**config.mk**
```make
export PLATFORM = ihp-sg13g2
export DESIGN_NAME = spi_apb_bridge
export DESIGN_NICKNAME = d
export VERILOG_FILES = /design/src/rtl/spi_apb_bridge.sv
export SDC_FILE = /design/constraint.sdc
export NUM_CORES = 1
export LEC_CHECK = 0
export ABC_AREA = 1
export BUFFER_PORTS_ARGS = -buffer_cell sg13g2_buf_2
export CAP_MARGIN = 5
export CORE_MARGIN = 25
export CORE_UTILIZATION = 50
export CTS_CLUSTER_DIAMETER = 120
export DETAILED_ROUTE_END_ITERATION = 10
export GPL_TIMING_DRIVEN = 0
export PLACE_DENSITY = 0.76
export SLEW_MARGIN = 20
export SYNTH_ARGS = -nofsm -noshare
export SYNTH_HDL_FRONTEND = slang
export SYNTH_SLANG_ARGS = --single-unit
```
**constraint.sdc**
```tcl
create_clock -name clk_i -period 1.4 [get_ports clk_i]
set_input_delay 0.28 -clock clk_i [delete_from_list [all_inputs] [get_ports clk_i]]
set_output_delay 0.28 -clock clk_i [all_outputs]
set_load 0.01 [all_outputs]
```
**src/rtl/spi_apb_bridge.sv**
```systemverilog
// APB3 register front-end feeding an SPI master driver through TX/RX byte FIFOs.
// Optional level interrupt output irq_o is built when SPI_APB_IRQ_EN is defined.
module spi_apb_bridge #(
  parameter int unsigned FIFO_DEPTH = 4
) (
  input  logic        clk_i,
  input  logic        rst_n_i,
  input  logic        psel_i,
  input  logic        penable_i,
  input  logic        pwrite_i,
  input  logic [3:0]  paddr_bi,
  input  logic [31:0] pwdata_bi,
  output logic [31:0] prdata_bo,
  output logic        pready_o,
  output logic        pslverr_o,
  output logic        m_start_o,
  output logic [7:0]  m_data_bo,
  input  logic        m_busy_i,
  input  logic [7:0]  m_data_bi
`ifdef SPI_APB_IRQ_EN
  ,
  output logic        irq_o
`endif
);

  localparam int unsigned PW = (FIFO_DEPTH > 1) ? $clog2(FIFO_DEPTH) : 1;
  localparam int unsigned LW = PW + 1;

  typedef enum logic [1:0] {
    ST_IDLE,
    ST_LAUNCH,
    ST_XFER,
    ST_CAPTURE
  } state_t;

  state_t state;

  logic          ctrl_en;
  logic          ctrl_irqen;
  logic [7:0]    tx_mem [FIFO_DEPTH];
  logic [7:0]    rx_mem [FIFO_DEPTH];
  logic [PW-1:0] tx_wp, tx_rp, rx_wp, rx_rp;
  logic [LW-1:0] tx_lvl, rx_lvl;

  logic tx_empty, tx_full, rx_empty, rx_full;
  logic access, sel_ctrl, sel_stat, sel_tx, sel_rx;
  logic tx_wr_req, rx_rd_req, tx_push, tx_pop, rx_push, rx_pop;
  logic launch_ok, err;
  logic [7:0]  rx_head;
  logic [31:0] status, rdata;
  logic unused;

  assign unused = ^{pwdata_bi[31:8], pwdata_bi[1], paddr_bi[1:0]};

  assign tx_empty = (tx_lvl == '0);
  assign tx_full  = (tx_lvl == LW'(FIFO_DEPTH));
  assign rx_empty = (rx_lvl == '0);
  assign rx_full  = (rx_lvl == LW'(FIFO_DEPTH));

  assign access   = psel_i & penable_i;
  assign sel_ctrl = (paddr_bi[3:2] == 2'd0);
  assign sel_stat = (paddr_bi[3:2] == 2'd1);
  assign sel_tx   = (paddr_bi[3:2] == 2'd2);
  assign sel_rx   = (paddr_bi[3:2] == 2'd3);

  assign launch_ok = ctrl_en & ~tx_empty & ~rx_full;
  assign tx_pop    = (state == ST_IDLE) & launch_ok;
  assign rx_push   = (state == ST_CAPTURE);

  // A push into a full TX is accepted when the sequencer pops on the same edge;
  // a pop from an empty RX is accepted when the sequencer pushes (byte bypassed).
  assign tx_wr_req = access & pwrite_i & sel_tx;
  assign rx_rd_req = access & ~pwrite_i & sel_rx;
  assign tx_push   = tx_wr_req & (~tx_full | tx_pop);
  assign rx_pop    = rx_rd_req & (~rx_empty | rx_push);
  assign rx_head   = rx_empty ? m_data_bi : rx_mem[rx_rp];

  assign err = (tx_wr_req & ~tx_push) | (rx_rd_req & ~rx_pop) |
               (access & pwrite_i & sel_stat) | (access & ~pwrite_i & sel_tx);

  assign status = {8'd0, 8'(rx_lvl), 8'(tx_lvl), 3'd0,
                   (state != ST_IDLE), rx_full, rx_empty, tx_full, tx_empty};

  always_comb begin
    rdata = '0;
    if (sel_ctrl)      rdata = {30'd0, ctrl_irqen, ctrl_en};
    else if (sel_stat) rdata = status;
    else if (sel_rx && rx_pop) rdata = {24'd0, rx_head};
  end

  assign pready_o  = 1'b1;
  assign pslverr_o = rst_n_i & err;
  assign prdata_bo = (rst_n_i & access & ~pwrite_i) ? rdata : 32'd0;

  // Control register
  always_ff @(posedge clk_i or negedge rst_n_i) begin
    if (!rst_n_i) begin
      ctrl_en <= 1'b0;
    end else if (access && pwrite_i && sel_ctrl) begin
      ctrl_en <= pwdata_bi[0];
    end
  end

`ifdef SPI_APB_IRQ_EN
  always_ff @(posedge clk_i or negedge rst_n_i) begin
    if (!rst_n_i) begin
      ctrl_irqen <= 1'b0;
      irq_o      <= 1'b0;
    end else begin
      if (access && pwrite_i && sel_ctrl) ctrl_irqen <= pwdata_bi[1];
      irq_o <= ctrl_irqen & ~rx_empty;
    end
  end
`else
  assign ctrl_irqen = 1'b0;
`endif

  // FIFO storage (no reset needed, validity tracked by levels)
  always_ff @(posedge clk_i) begin
    if (tx_push) tx_mem[tx_wp] <= pwdata_bi[7:0];
    if (rx_push) rx_mem[rx_wp] <= m_data_bi;
  end

  always_ff @(posedge clk_i or negedge rst_n_i) begin
    if (!rst_n_i) begin
      tx_wp  <= '0;
      tx_rp  <= '0;
      tx_lvl <= '0;
      rx_wp  <= '0;
      rx_rp  <= '0;
      rx_lvl <= '0;
    end else begin
      if (tx_push) tx_wp <= tx_wp + PW'(1);
      if (tx_pop)  tx_rp <= tx_rp + PW'(1);
      if (rx_push) rx_wp <= rx_wp + PW'(1);
      if (rx_pop)  rx_rp <= rx_rp + PW'(1);
      case ({tx_push, tx_pop})
        2'b10:   tx_lvl <= tx_lvl + LW'(1);
        2'b01:   tx_lvl <= tx_lvl - LW'(1);
        default: tx_lvl <= tx_lvl;
      endcase
      case ({rx_push, rx_pop})
        2'b10:   rx_lvl <= rx_lvl + LW'(1);
        2'b01:   rx_lvl <= rx_lvl - LW'(1);
        default: rx_lvl <= rx_lvl;
      endcase
    end
  end

  // Transfer sequencer; EN only gates new launches, never aborts one in flight
  always_ff @(posedge clk_i or negedge rst_n_i) begin
    if (!rst_n_i) begin
      state     <= ST_IDLE;
      m_start_o <= 1'b0;
      m_data_bo <= 8'd0;
    end else begin
      case (state)
        ST_IDLE: begin
          if (launch_ok) begin
            state     <= ST_LAUNCH;
            m_start_o <= 1'b1;
            m_data_bo <= tx_mem[tx_rp];
          end
        end
        ST_LAUNCH: begin
          if (m_busy_i) begin
            state     <= ST_XFER;
            m_start_o <= 1'b0;
          end
        end
        ST_XFER: begin
          if (!m_busy_i) state <= ST_CAPTURE;
        end
        ST_CAPTURE: begin
          state <= ST_IDLE;
        end
        default: begin
          state     <= ST_IDLE;
          m_start_o <= 1'b0;
        end
      endcase
    end
  end

endmodule

```
==> impl_summary.txt, run 1 <==
----------------------------------------------------
[Outcome]
  Status ... complete, but fails checks
  Failing checks ... max-fanout violations, negative setup slack

[Timing]
  Hold Vio Cnt, Final ... 0
  Sum of negative setup slack ... -958 ps
  Slew Limit Fails ... 0
  Slew of the pin with the lowest slew margin ... 234 ps
  Achievable frequency ... 643 MHz
  Unrepaired setup endpoints after global routing ... yes
  Slew margin rel. ... 0.906
  Final period demand of the worst path ... 1560 ps
  Final period util ... 1.11
  Total of endpoints with negative setup slack in the final report ... 9
  Number of max-fanout violations in the final report ... 1
  Final worst slack ... -156 ps
  Clock skew after layout ... 6.13 ps

[Synth]
  Number of different library cells in the post-synthesis netlist ... 28
  Most used flip-flop cell after synthesis ... sg13g2_dfrbpq_1
  Register bit count reported by yosys ... 90
  Area fraction of the dominant cell type after synthesis ... 0.530
  Most area-hungry cell type in the Yosys netlist ... sg13g2_dfrbpq_1
  Synthesized area per cell ... 15.5 µm²
  Count of warnings emitted by yosys ... 1
  Fraction of the yosys area taken by sequential cells ... 0.530
  Post-synthesis instance area ... 8320 µm²
  Cells after Synth ... 538
  Main area contributors after synthesis ... sg13g2_dfrbpq_1, sg13g2_o21ai_1, sg13g2_nand2_1

[Setup path]
  Arrival time worst endpoint ... 1280 ps
  Buffer and inverter count on the worst path ... 5
  Critical-path cell with the highest stage delay ... sg13g2_dfrbpq_2
  Max incr delay on CP ... 230 ps
  Critical path data required time ... 1120 ps
  Cell family contributing the most delay on the critical path ... buffers and inverters
  Critical Path Source Type ... register
  Type of the worst setup path ... reg2out
  Kind of capture point of the worst setup path ... output pin
  Critical Path Fanout Max ... 7
  CP cell instances ... inv_4 -> buf_8 -> buf_16 -> buf_1 -> a21oi_2 -> o21ai_1 -> nand3_1 -> nor2b_1 -> buf_2

[Placed design]
  # port buffers ... 47
  Detailed placement HPWL ... 13200 µm
  Last weighted congestion value of the routability-driven placer ... 0.499

[Layout]
  Ratio of cells with drive above 1 in the final layout ... 0.202
  Ant. Diodes ... 0
  Area growth, synth to finish ... 25.7%
  Number of fill cells in the layout ... 807
  Total Nets Final ... 793
  Leading cell type in the layout, fill and taps excluded ... sg13g2_o21ai_1
  Leading cell types in the layout, fill and taps excluded ... sg13g2_o21ai_1, sg13g2_nand2_1, sg13g2_dfrbpq_1, sg13g2_buf_2, sg13g2_tiehi

[Power]
  P_int ... 7.02 mW
  Clk pwr share ... 0.161
  Net switching fraction of the power ... 0.265
  Leakage power total ... 407 nW
  Part of the power in combinational logic ... 0.282
  Flop pwr share ... 0.557
  Cell Pwr Density ... 914 nW/µm²
  Power spent charging and discharging nets ... 2.54 mW
  Worst voltage drop across the vdd grid ... 17.4 mV
  Final total power ... 9.56 mW

[Detailed routing]
  Routed vias ... 4223
  Initial detailed-routing violation count ... 237
  Total wirelength of the detailed-routed design ... 18000 µm
  Routed wire per std cell ... 24.1 µm
  DR vias/cell ... 5.65
  Post-detailed-route DRC marker count ... 0
  Initial DRT Pass Iterations ... 5
  Antenna viol nets, final ... 0

[Global route]
  First-pass GRT wire length ... 27200 µm
  Aggregate global-route resource usage ... 0.0755
  Number of antenna violations at the first check in global routing ... 0
  Maximum number of pins on one net before global-route repair ... 17
  Total global routing overflow ... 0
  Vias in the first global route ... 4039

[Floorplanning]
  Die Width ... 179 µm
  Die height ... 179 µm
  Row count ... 33
  Effective utilization at floorplan ... 0.520
  N_taps ... 0
  Floorplan die area ... 32000 µm²
  Number of ports placed on the die boundary ... 93
  Placeable Area ... 16000 µm²

[Clocking]
  Number of buffers on the longest clock path ... 2
  Deepest level of the CTS H-tree ... 4
  # clock sinks ... 90
  CTS tree ... done
  Clock root cell ... sg13g2_buf_4
  CTS Buf Count ... 17
  Clock latency on the worst-skew pair ... 330 ps
  Hold-fix buffers at CTS ... 0
  Clock transition at the registers of the reported paths ... 40 ps

[Hold path]
  Hold WC Path Type ... in2reg

[Flow run]
  Max Cap Violations ... 0

----------------------------------------------------
==> final timing paths <==
kind,from,endpoint,slack [ps],cells after the start
worst max-delay path,rx_rp[0]$_DFFE_PN0P_,prdata_bo[7],-160,9
worst min-delay path,m_busy_i,state[0]$_DFFE_PN0P_,110,2
worst max register to register,state[0]$_DFFE_PN0P_,tx_mem[0][1]$_DFFE_PP_,100,9
worst min register to register,tx_rp[1]$_DFFE_PN0P_,tx_rp[1]$_DFFE_PN0P_,280,1
max in group asynchronous,rst_n_i,tx_rp[0]$_DFFE_PN0P_,660,3
min in group asynchronous,rst_n_i,rx_rp[1]$_DFFE_PN0P_,180,1
==> power groups by stage <==
| stage | logic [mW] | registers (mW) | clock network, mW |
|---|---|---|---|
| 6_report | 2.69 | 5.32 | 1.54 |
| 3_5_place_dp | 2.27 | 5.33 | 0 |
| 2_1_floorplan | 1.63 | 5.24 | 0 |
| 4_1_cts | 2.59 | 5.32 | 1.56 |
| 5_1_grt | 2.99 | 5.39 | 1.66 |
| 3_3_place_gp | 2.11 | 5.28 | 0 |
==> routing by layer <==
layer / vias to the layer above / wire length (µm) / GRT usage
Metal1: 2133 / - / -
Metal2: 1890 / 9810 / 0.205
Metal3: 198 / 6790 / 0.104
Metal4: 2 / 1360 / 0.00529
Metal5: - / 11 / 0
==> worst register-to-register path, stage by stage, from the launching register on <==
cell             delay (ps)
sg13g2_dfrbpq_2         190
sg13g2_buf_2            110
sg13g2_nor3_2           110
sg13g2_nand2_2          110
sg13g2_a21oi_2          120
sg13g2_nand3_1          120
sg13g2_buf_4            130
sg13g2_buf_4             90
sg13g2_buf_4            100
sg13g2_o21ai_1          100
==> repair_timing <==
| item | in CTS | in global routing |
|---|---|---|
| setup buffers | 25 | 14 |
| endpoints found under the setup margin | 25 | 47 |
| resized for setup | 48 | 18 |
| pin swaps | 19 | 12 |
| endpoints found under the hold margin | 0 | 0 |
==> layout make-up <==
cell class                      count  area [µm²]  area share
Buffer                             39         412      0.0394
Clock buffer                       17         392      0.0375
Inverter                           64         372      0.0356
Sequential cell                    90        4420       0.423
Clock inverter                      6        32.7     0.00312
Tie cell                           83         602      0.0576
Multi-Input combinational cell    340        3170       0.303
Timing Repair Buffer              108        1050       0.100
==> Yosys cell counts (2+ instances only) <==
master	n
sg13g2_o21ai_1	108
sg13g2_dfrbpq_1	90
sg13g2_nand2_1	90
sg13g2_inv_1	60
sg13g2_nand3_1	28
sg13g2_a21oi_1	27
sg13g2_buf_1	25
sg13g2_nor2_1	20
sg13g2_xnor2_1	12
sg13g2_nand2_2	11
sg13g2_buf_2	9
sg13g2_mux2_1	9
sg13g2_nand2b_1	7
sg13g2_buf_4	6
sg13g2_nor2_2	5
sg13g2_nor2b_1	5
sg13g2_inv_2	4
sg13g2_nor3_1	4
sg13g2_nor3_2	4
sg13g2_a22oi_1	3
sg13g2_and3_1	3
sg13g2_a21oi_2	2
==> cell families after synthesis <==
kind of cell,after synthesis,synth area share
XOR/XNOR,12,0.0209
AND/OR/NAND/NOR,179,0.180
other,2,0.00175
flip-flops,90,0.530
AO/OA/AOI/OAI,140,0.155
multiplexers,9,0.0196
buffers and inverters,106,0.0932
==> per-stage QoR <==
step                      worst slack (ps)  utilization  hold WS, ps  area (µm²)  cells
after CTS                             -119        0.643         98.2       10300    733
after global placement                -382        0.584          271        9330    666
after floorplan                        159            -          260        8910    619
after detailed placement              -566        0.594          275        9500    689
after global routing                  -235        0.654         86.1       10500    747
final                                 -156        0.654          106       10500    747
==> state kept, by name, summed over array words and instances (netlist names) <==
name	cells
tx_wp	2
state	2
rx_rp	2
rx_lvl	3
tx_rp	2
tx_mem	32
m_data_bo	8
ctrl_en	1
m_start_o	1
tx_lvl	3
rx_mem	32
rx_wp	2
(Power assumes the default switching activity.)
==> run 2, diff against run 1 <==
--- a/config.mk
+++ b/config.mk
@@ -18,3 +18,4 @@
 export SYNTH_ARGS = -nofsm -noshare
 export SYNTH_HDL_FRONTEND = slang
 export SYNTH_SLANG_ARGS = --single-unit
+export TNS_END_PERCENT = 5
==> impl_summary.txt, run 2 (same netlist as run 1, synthesis figures left out) <==
----------------------------------------------------
[Outcome]
  Status ... complete, but fails checks
  Failing checks ... max-fanout violations, negative setup slack

[Layout]
  Number of fill cells in the layout ... 820
  Leading cell types in the layout, fill and taps excluded ... sg13g2_o21ai_1, sg13g2_nand2_1, sg13g2_dfrbpq_1, sg13g2_tiehi, sg13g2_inv_1
  Total Nets Final ... 773
  Leading cell type in the layout, fill and taps excluded ... sg13g2_o21ai_1
  Ant. Diodes ... 0
  Number of standard cells in the final layout excluding fillers ... 727
  Area growth, synth to finish ... 23.8%
  Registers with the most flip-flops ... rx_mem: 32 flops, tx_mem: 32 flops, m_data_bo: 8 flops
  Ratio of cells with drive above 1 in the final layout ... 0.205

[Global route]
  First-pass GRT wire length ... 26600 µm
  Aggregate global-route resource usage ... 0.0740
  Total global routing overflow ... 0
  Vias in the first global route ... 4004
  Number of antenna violations at the first check in global routing ... 0
  Maximum number of pins on one net before global-route repair ... 17

[Timing]
  Total of endpoints with negative setup slack in the final report ... 9
  Unrepaired setup endpoints after global routing ... yes
  Sum of negative setup slack ... -783 ps
  Slew Limit Fails ... 0
  Worst-case hold slack ... 106 ps
  Final worst slack ... -118 ps
  Clock skew after layout ... 6.38 ps
  Final period demand of the worst path ... 1520 ps
  Achievable frequency ... 659 MHz
  Slew of the pin with the lowest slew margin ... 231 ps
  Number of max-fanout violations in the final report ... 1
  Hold Vio Cnt, Final ... 0
  Slew margin rel. ... 0.908
  Final period util ... 1.08

[Setup path]
  Arrival time worst endpoint ... 1240 ps
  Kind of capture point of the worst setup path ... output pin
  Type of the worst setup path ... reg2out
  Reg2reg end ... tx_mem[3][3]$_DFFE_PP_
  Launch point of the worst path ... rx_rp[0]$_DFFE_PN0P_
  Reg2Reg Launch Point ... rx_lvl[1]$_DFFE_PN0P_
  Critical path data required time ... 1120 ps
  Reg-to-reg setup timing slack ... 90 ps
  Number of cell instances on the worst register-to-register path ... 11
  Critical Path Fanout Max ... 7
  Critical Path Source Type ... register
  Timing endpoint of the critical path ... prdata_bo[7]

[Clocking]
  Number of buffers on the longest clock path ... 2
  CTS Buf Count ... 17
  # clock sinks ... 90
  Hold-fix buffers at CTS ... 0
  Clock root cell ... sg13g2_buf_4
  CTS tree ... done
  Clock transition at the registers of the reported paths ... 40 ps
  Clock latency on the worst-skew pair ... 330 ps
  Deepest level of the CTS H-tree ... 4

[Detailed routing]
  Antenna viol nets, final ... 0
  Total wirelength of the detailed-routed design ... 17300 µm
  Initial DRT Pass Iterations ... 4
  Initial detailed-routing violation count ... 205
  Routed vias ... 4087
  DR vias/cell ... 5.62
  Routed wire per std cell ... 23.8 µm
  Post-detailed-route DRC marker count ... 0

[Floorplanning]
  Number of ports placed on the die boundary ... 93
  Row count ... 33
  Die Width ... 179 µm
  Effective utilization at floorplan ... 0.520
  Floorplan die area ... 32000 µm²
  N_taps ... 0
  Die height ... 179 µm
  Placeable Area ... 16000 µm²

[Power]
  Worst voltage drop across the vdd grid ... 14.5 mV
  Cell Pwr Density ... 921 nW/µm²
  Leakage power total ... 414 nW

[Flow run]
  Max Cap Violations ... 0

[Hold path]
  Hold WC Path Type ... in2reg

[Placed design]
  Dpl cells ... 689
  # port buffers ... 47
  Detailed placement HPWL ... 13200 µm
  Worst slack, placed ... -566 ps
  Last weighted congestion value of the routability-driven placer ... 0.499

----------------------------------------------------
-- run 2: stage by stage --
| stage | instance area [µm²] | util | power, mW |
|---|---|---|---|
| floorplan | 8910 | - | 6.87 |
| global placement | 9330 | 0.584 | 7.39 |
| detailed placement | 9500 | 0.594 | 7.60 |
| CTS | 10200 | 0.639 | 9.41 |
| global route | 10300 | 0.644 | 9.96 |
| finish | 10300 | 0.644 | 9.48 |
-- run 2: how the worst min path moves through the flow --
stage / from / to / slack (ps) / cells past startpoint
after floorplan: tx_rp[1]$_DFFE_PN0P_ / tx_rp[1]$_DFFE_PN0P_ / 260 / 1
after global placement: tx_wp[0]$_DFFE_PN0P_ / tx_wp[0]$_DFFE_PN0P_ / 270 / 1
after detailed placement: tx_rp[1]$_DFFE_PN0P_ / tx_rp[1]$_DFFE_PN0P_ / 280 / 1
after CTS: m_busy_i / state[0]$_DFFE_PN0P_ / 100 / 2
after global routing: m_busy_i / state[0]$_DFFE_PN0P_ / 90 / 2
final: m_busy_i / state[0]$_DFFE_PN0P_ / 110 / 2
-- run 2: metal layers --
layer / track usage / wire length (µm) / vias up
Metal1: - / - / 2104
Metal2: 0.200 / 9890 / 1859
Metal3: 0.103 / 6660 / 119
Metal4: 0.00486 / 727 / 5
Metal5: 0 / 48 / -
-- run 2: worst max-delay path, cell delays in order (launching register included) --
cell,delay [ps]
sg13g2_dfrbpq_2,230
sg13g2_inv_4,40
sg13g2_buf_8,80
sg13g2_buf_16,70
sg13g2_buf_2,90
sg13g2_a21oi_2,60
sg13g2_o21ai_1,90
sg13g2_nand3_1,60
sg13g2_nor2b_2,110
sg13g2_buf_2,90
-- run 2: repair_timing --
| item | CTS | global route |
|---|---|---|
| pin swaps | 14 | 9 |
| gates cloned | 0 | 0 |
| setup buffers | 19 | 1 |
| gates resized for setup | 46 | 20 |
| endpoints found under the setup margin | 25 | 51 |
-- run 2: layout make-up --
class                           count  area, µm²  share of cell area
Sequential cell                    90       4420               0.429
Tie cell                           83        602              0.0585
Clock inverter                      6       32.7             0.00317
Inverter                           64        372              0.0361
Buffer                             39        412              0.0400
Clock buffer                       17        392              0.0380
Multi-Input combinational cell    340       3180               0.309
Timing Repair Buffer               88        887              0.0861
-- run 2: where the power goes --
part | total, mW | switching [mW] | internal [mW]
sequential | 5.33 | 0.397 | 4.94
combinational | 2.62 | 1.45 | 1.16
clock | 1.53 | 0.660 | 0.873
